===== src/rtl/uart_alu_ctrl.sv =====
// uart_alu_ctrl: collects A, B and opcode bytes from the UART receiver,
// presents them to the ALU, then sends the ALU result through the transmitter.
// The optional inter-byte timeout is enabled with macro UART_ALU_CTRL_TIMEOUT_EN.
module uart_alu_ctrl #(
    parameter int unsigned NB_DATA        = 8,
    parameter int unsigned NB_OP          = 6,
    parameter int unsigned NB_TIMEOUT     = 20,
    parameter int unsigned TIMEOUT_CYCLES = 1000000
) (
    input  logic               i_clock,
    input  logic               i_reset,
    input  logic               i_rx_done_tick,
    input  logic [NB_DATA-1:0] i_rx_data,
    input  logic [NB_DATA-1:0] i_alu_result,
    input  logic               i_tx_done_tick,
    output logic [NB_DATA-1:0] o_data_a,
    output logic [NB_DATA-1:0] o_data_b,
    output logic [NB_OP-1:0]   o_op,
    output logic [NB_DATA-1:0] o_tx_data,
    output logic               o_tx_start,
    output logic               o_busy,
    output logic               o_frame_error
);

    // Reject parameter sets the timeout counter cannot represent.
    if ((TIMEOUT_CYCLES < 2) || (64'(TIMEOUT_CYCLES) >= (64'd1 << NB_TIMEOUT))) begin : g_bad_cfg
        $error("uart_alu_ctrl: TIMEOUT_CYCLES must be >= 2 and < 2**NB_TIMEOUT");
    end

    typedef enum logic [2:0] {
        ST_IDLE    = 3'd0,
        ST_WAIT_B  = 3'd1,
        ST_WAIT_OP = 3'd2,
        ST_EXEC    = 3'd3,
        ST_WAIT_TX = 3'd4
    } state_t;

    state_t             state;
    state_t             state_next;
    logic [NB_DATA-1:0] data_a_next;
    logic [NB_DATA-1:0] data_b_next;
    logic [NB_OP-1:0]   op_next;
    logic [NB_DATA-1:0] tx_data_next;
    logic               tx_start_next;
    logic               busy_next;
    logic               frame_error_next;

`ifdef UART_ALU_CTRL_TIMEOUT_EN
    logic [NB_TIMEOUT-1:0] cnt;
    logic [NB_TIMEOUT-1:0] cnt_next;
    logic                  timeout_hit;

    // Last idle cycle allowed before the partial frame is abandoned.
    assign timeout_hit = (cnt == NB_TIMEOUT'(TIMEOUT_CYCLES - 1));
`endif

    // Next-state and next-output decode; registers hold unless a byte is captured.
    always_comb begin
        state_next       = state;
        data_a_next      = o_data_a;
        data_b_next      = o_data_b;
        op_next          = o_op;
        tx_data_next     = o_tx_data;
        tx_start_next    = 1'b0;
        frame_error_next = 1'b0;
`ifdef UART_ALU_CTRL_TIMEOUT_EN
        cnt_next         = '0;
`endif

        case (state)
            ST_IDLE: begin
                if (i_rx_done_tick) begin
                    data_a_next = i_rx_data;
                    state_next  = ST_WAIT_B;
                end
            end

            ST_WAIT_B: begin
                if (i_rx_done_tick) begin
                    data_b_next = i_rx_data;
                    state_next  = ST_WAIT_OP;
                end
`ifdef UART_ALU_CTRL_TIMEOUT_EN
                else if (timeout_hit) begin
                    state_next       = ST_IDLE;
                    frame_error_next = 1'b1;
                end else begin
                    cnt_next = cnt + NB_TIMEOUT'(1);
                end
`endif
            end

            ST_WAIT_OP: begin
                if (i_rx_done_tick) begin
                    op_next    = i_rx_data[NB_OP-1:0];
                    state_next = ST_EXEC;
                end
`ifdef UART_ALU_CTRL_TIMEOUT_EN
                else if (timeout_hit) begin
                    state_next       = ST_IDLE;
                    frame_error_next = 1'b1;
                end else begin
                    cnt_next = cnt + NB_TIMEOUT'(1);
                end
`endif
            end

            ST_EXEC: begin
                tx_data_next  = i_alu_result;
                tx_start_next = 1'b1;
                state_next    = ST_WAIT_TX;
            end

            ST_WAIT_TX: begin
                if (i_tx_done_tick) begin
                    if (i_rx_done_tick) begin
                        // Next frame's first byte arrived with the transmit completion.
                        data_a_next = i_rx_data;
                        state_next  = ST_WAIT_B;
                    end else begin
                        state_next = ST_IDLE;
                    end
                end
            end

            default: begin
                state_next = ST_IDLE;
            end
        endcase

        busy_next = (state_next == ST_EXEC) || (state_next == ST_WAIT_TX);
    end

    // State and output registers.
    always_ff @(posedge i_clock or posedge i_reset) begin
        if (i_reset) begin
            state         <= ST_IDLE;
            o_data_a      <= '0;
            o_data_b      <= '0;
            o_op          <= '0;
            o_tx_data     <= '0;
            o_tx_start    <= 1'b0;
            o_busy        <= 1'b0;
            o_frame_error <= 1'b0;
        end else begin
            state         <= state_next;
            o_data_a      <= data_a_next;
            o_data_b      <= data_b_next;
            o_op          <= op_next;
            o_tx_data     <= tx_data_next;
            o_tx_start    <= tx_start_next;
            o_busy        <= busy_next;
            o_frame_error <= frame_error_next;
        end
    end

`ifdef UART_ALU_CTRL_TIMEOUT_EN
    // Inter-byte idle counter.
    always_ff @(posedge i_clock or posedge i_reset) begin
        if (i_reset) begin
            cnt <= '0;
        end else begin
            cnt <= cnt_next;
        end
    end
`endif

endmodule


===== config.mk =====
export PLATFORM = asap7
export DESIGN_NAME = uart_alu_ctrl
export DESIGN_NICKNAME = d
export VERILOG_FILES = /design/src/rtl/uart_alu_ctrl.sv
export SDC_FILE = /design/constraint.sdc
export NUM_CORES = 1
export LEC_CHECK = 0
export ABC_AREA = 1
export BUFFER_PORTS_ARGS = -buffer_cell BUFx3_ASAP7_75t_R
export CORE_MARGIN = 1.2
export CORE_UTILIZATION = 50
export CORNER = TC
export CTS_BUF_LIST = BUFx4_ASAP7_75t_R
export DETAILED_ROUTE_END_ITERATION = 10
export GPL_ROUTABILITY_DRIVEN = 0
export GPL_TIMING_DRIVEN = 0
export PLACE_DENSITY = 0.76
export RECOVER_POWER = 25
export SYNTH_ARGS = -nofsm -noshare
export SYNTH_HDL_FRONTEND = slang
export SYNTH_SLANG_ARGS = --single-unit

===== constraint.sdc =====
# times in ps, capacitances in fF
create_clock -name i_clock -period 220 [get_ports i_clock]
set_input_delay 44 -clock i_clock [delete_from_list [all_inputs] [get_ports i_clock]]
set_output_delay 44 -clock i_clock [all_outputs]
set_load 1 [all_outputs]

======== Word level (Yosys, flattened, before mapping) ========
Cells that the tools add are included.
cells by class
  reductions and logical operators ........ 6
  equal/unequal tests ..................... 7
  muxes and demuxes ....................... 10
operators with widths
  cell                                                             number
  8-bit 2-to-1 mux                                                 2
  8-bit case mux with 2 select lines                               1
  3-bit case mux with 5 select lines                               1
  3-bit 2-to-1 mux                                                 4
  3-bit by 2-bit == test with 1-bit output, second input constant  3
  3-bit == test, second input constant                             2
  2-bit AND reduction                                              3
  3-bit by 1-bit == test with 1-bit output, second input constant  1
  3-bit logical NOT                                                1
  1-bit 2-to-1 mux                                                 2
  2-bit != test, second input constant                             1
  2-bit nonzero test                                               1
  1-bit logical OR                                                 1
word-level totals
  bits in registers ....................... 35
  word-level logic and storage cells ...... 30
  output and inout bits ................... 33

======== Depth between registers and ports, before layout ========
  depth after elaboration ................. 5
  gate-level depth with buffers ........... 6

======== Least setup slack after synthesis ========
Ideal clock, no wire load.
  path kind ............................... reg2reg
  start point ............................. reg state[1]
  end point ............................... reg o_tx_data[2]
  cell stages (with the launch flop) ...... 7
  setup time .............................. 26.9 ps
  arrival time ............................ 193.8 ps
  required time ........................... 193.1 ps
  buffers on the path ..................... 1
  slack ................................... -0.7 ps
  cell sequence ........................... DFFASRHQNx1 INVx2 NAND2x1 NOR2x2 BUFx12f NAND2x1 OAI21x1
between the ends
  longest elaborated chain between the ends .. 1
RTL lines
  element                                   RTL line  text
  from (decl)                               38        state_t state;
  from (signal assigned)                    146       state <= state_next;
  3-bit by 2-bit == test with 1-bit output  70        case (state)
  to (signal assigned)                      150       o_tx_data <= tx_data_next;
  to (decl)                                 19        output logic [NB_DATA-1:0] o_tx_data,
Every way passes these cells.
A chain may end at the register's enable or synchronous reset.

======== Worst setup path in the final report ========
  start point ............................. reg state[0]
  end point ............................... reg o_data_b[0]
between the ends
  longest elaborated chain between the ends .. 2
RTL lines
  element                                   RTL line  text
  3-bit by 1-bit == test with 1-bit output  70
  2-bit AND reduction (no source line)      n/a
  to (signal assigned)                      148       o_data_b <= data_b_next;
  to (decl)                                 17        output logic [NB_DATA-1:0] o_data_b,
Every way passes these cells.

==> results_dict.tcl <==
set metrics [dict create \
    setup_tns_ps 0 \
    hold_depth 3 \
    overflow 0 \
    period_share_pct 95.65 \
    layout-drive-gt1-share_pct 31.23 \
    numCtsBuffers 5 \
    cp-start-kind "flip-flop" \
    fmax_mhz 4752 \
    p_total_uw 984.5 \
    core_um2 51.18 \
    first_pass_iters 4 \
    hold_buffers 0 \
    r2r_cells 6 \
    path_clk_slew_ps 20 \
    internal_power_uw 610.0 \
    r2r_start "state[0]$_DFF_PP0_" \
    powerDensity_nw_per_um2 27440 \
    ys_seq_elements 35 \
    die_area_um2 94.79 \
    p_switching_uw 374.4 \
    hold_viol_final 0 \
    power_frac_comb_pct 52.6 \
    synthAdderAreaFrac_pct 0 \
    drt-total-wl_um 470 \
    synthXorXnorAreaFrac_pct 0 \
    period_minus_slack_ps 210.4 \
    row_count 26 \
    switching_share_pct 38.03 \
    synth_cell_types 22 \
    setup_viol_count_final 0 \
    synth_comb_area_leader "simple AND/OR/NAND/NOR gates" \
    clockBufferDepth 2 \
    cp_max_fo 10 \
    cts_root_buffer "BUFx4" \
    endpoint_kind "flip-flop" \
    grt_pass1_wl_um 803 \
    synth_compound_area_share_pct 16.58 \
    wl_per_cell_um 1.395 \
    arrival_ps 248 \
    slew_headroom_pct 67.06 \
    fp.dieW_um 9.736 \
    required_ps 257 \
    pwr-share-seq_pct 35.6 \
    io_buffer_count 51 \
    crit_type "reg2reg" \
    synth_warnings 1 \
    cts_tree "done" \
    min_to "o_tx_data[5]$_DFFE_PP0P_" \
    htreeDepth 2 \
    drt_iter0_drc 20 \
    initial_core_util_pct 52.59 \
    skew_ps 2.441 \
    drv_cap 0 \
    clockPowerShare_pct 11.8 \
    leakagePower_nw 24.24 \
    grt_pass1_vias 1759 \
    tightest_slew_ps 105.4 \
    pin_count 53 \
    syn_inst 187 \
    slew_viol_final 0 \
    ant_nets 0 \
    avgSynthCellArea_um2 0.1439 \
    cts.sinks 35 \
    ys_seq_area_share_pct 49.30 \
    syn_area_um2 26.92 \
    vias 1775 \
    nets 304 \
    syn2layout_area_growth_pct 33.31 \
    worstReg2RegEnd "o_data_b[0]$_DFFE_PP0P_" \
    vdd_drop_max_mv 6.233 \
    status "complete, no violations" \
    synthSimpleGateAreaFrac_pct 22.43 \
    reg2reg_slack_ps 10 \
    antennaDiodeCount 0 \
    hp-class "in2reg" \
    drt-vias-per-instance 5.267 \
    die_y_um 9.736 \
    drc_errors 0 \
    dp_hpwl_um 366.4 \
    fillCellCount 284 \
    grtUsageTotal_pct 6.532 \
    insertion_delay_ps 53 \
    hold_start "i_alu_result[5]" \
    grt_max_degree 36 \
    rsz0062_at_grt "false" \
]
[cell usage after synthesis]
master,instances,area share (%)
OAI21x1,29,13
NOR3x1,9,5.4
AOI211x1,1,0.65
NAND2x2,1,0.54
OR3x1,1,0.33
TIELOx1,1,0.16
NOR2x1,13,4.2
OA21x2,8,3.0
OR2x2,1,0.33
TIEHIx1,1,0.16
NAND2x1,28,9.1
INVx2,2,0.43
NAND3x2,1,1.1
NOR2x2,1,0.54
NAND3x1,1,0.60
BUFx2,5,1.4
INVx1,43,7.0
BUFx6f,3,1.6
BUFx12f,1,0.98
AND3x1,1,0.33
DFFASRHQNx1,35,49
AO21x1,1,0.33
[critical path, stage by stage, from the launching register on]
cell and delay, ps:
DFFASRHQNx1 62, BUFx6f 27, INVx3 12, NAND3x2 19
BUFx6f 31, OA21x2 28, NOR2x1 10
[metal layers]
metal / wire length [um] / share of wire [%] / global-route usage, %
M3: 224 / 48 / 12.49
M5: 30 / 6.4 / 3.306
M6: 0 / 0 / 0
M4: 35 / 7.4 / 2.515
M7: 0 / 0 / 0
M2: 180 / 38 / 13.70
[worst max-delay path by stage]
stage               cells after the start                 endpoint                from
finish                                  6  o_data_b[0]$_DFFE_PP0P_  state[0]$_DFF_PP0_
CTS                                     5         o_busy$_DFF_PP0_  state[0]$_DFF_PP0_
global route                            6  o_data_b[2]$_DFFE_PP0P_  state[0]$_DFF_PP0_
detailed placement                      4  o_data_a[7]$_DFFE_PP0P_  state[1]$_DFF_PP0_
floorplan                               4  o_data_a[0]$_DFFE_PP0P_  state[1]$_DFF_PP0_
global placement                        4  o_data_a[2]$_DFFE_PP0P_  state[1]$_DFF_PP0_
[through the flow]
step	setup slack, ps	hold slack (ps)	utilization [%]	instances	cell area (um2)
5_1_grt	1.138	6.238	70.11	337	35.88
6_report	9.580	7.196	70.11	337	35.88
3_3_place_gp	-10.78	56.41	67.29	324	34.44
3_5_place_dp	-14.19	56.46	67.29	324	34.44
4_1_cts	2.671	6.637	69.26	334	35.44
2_1_floorplan	0.4996	48.17	-	221	28.46
[power groups by stage]
stage	logic (mW)	clock network (mW)	registers (mW)
floorplan	0.343	0	0.356
global placement	0.498	0	0.360
detailed placement	0.502	0	0.361
CTS	0.515	0.119	0.351
global route	0.552	0.123	0.355
finish	0.518	0.116	0.350
[final cells by class]
| class | instances | area [um2] | share of cell area, % |
|---|---|---|---|
| Clock buffer | 7 | 0.7144 | 1.991 |
| Buffer | 8 | 0.9914 | 2.763 |
| Timing Repair Buffer | 57 | 5.059 | 14.10 |
| Clock inverter | 1 | 0.05832 | 0.1625 |
| Inverter | 45 | 2.012 | 5.607 |
| Tie cell | 36 | 1.575 | 4.388 |
| Multi-Input combinational cell | 96 | 10.69 | 29.78 |
| Sequential cell | 35 | 13.27 | 36.98 |
| Tap cell | 52 | 1.516 | 4.226 |
[sequential cells by signal (all words and copies together), names as in the netlist]
register    count
o_busy          1
o_data_a        8
o_data_b        8
o_op            6
o_tx_data       8
o_tx_start      1
state           3
[layout by cell type, fill, tap and decap left out, drive strengths merged]
cell and count:
DFFASRHQN 35, AOI211 1, NAND2 29, NAND3 2, AO21 1, AND3 1, OA21 8, INV 46
OR3 1, TIEHI 35, OAI21 29, NOR2 14, OR2 1, BUF 72, TIELO 1, NOR3 9
[what timing repair did]
| action | in CTS | in global routing |
|---|---|---|
| pin swaps | 1 | 1 |
| endpoints found under the setup margin | 16 | 15 |
| setup buffers | 2 | 2 |
| resized for setup | 0 | 2 |
[kinds of logic (layout without fill, tap and decap cells)]
| kind of cell | count (synthesis) | count (layout) |
|---|---|---|
| buffers and inverters | 54 | 118 |
| other | 2 | 36 |
| AOI/OAI and AO/OA | 39 | 39 |
| DFF | 35 | 35 |
| and+or+nand+nor | 57 | 57 |
Note: power is estimated with default switching activity, not from simulation.
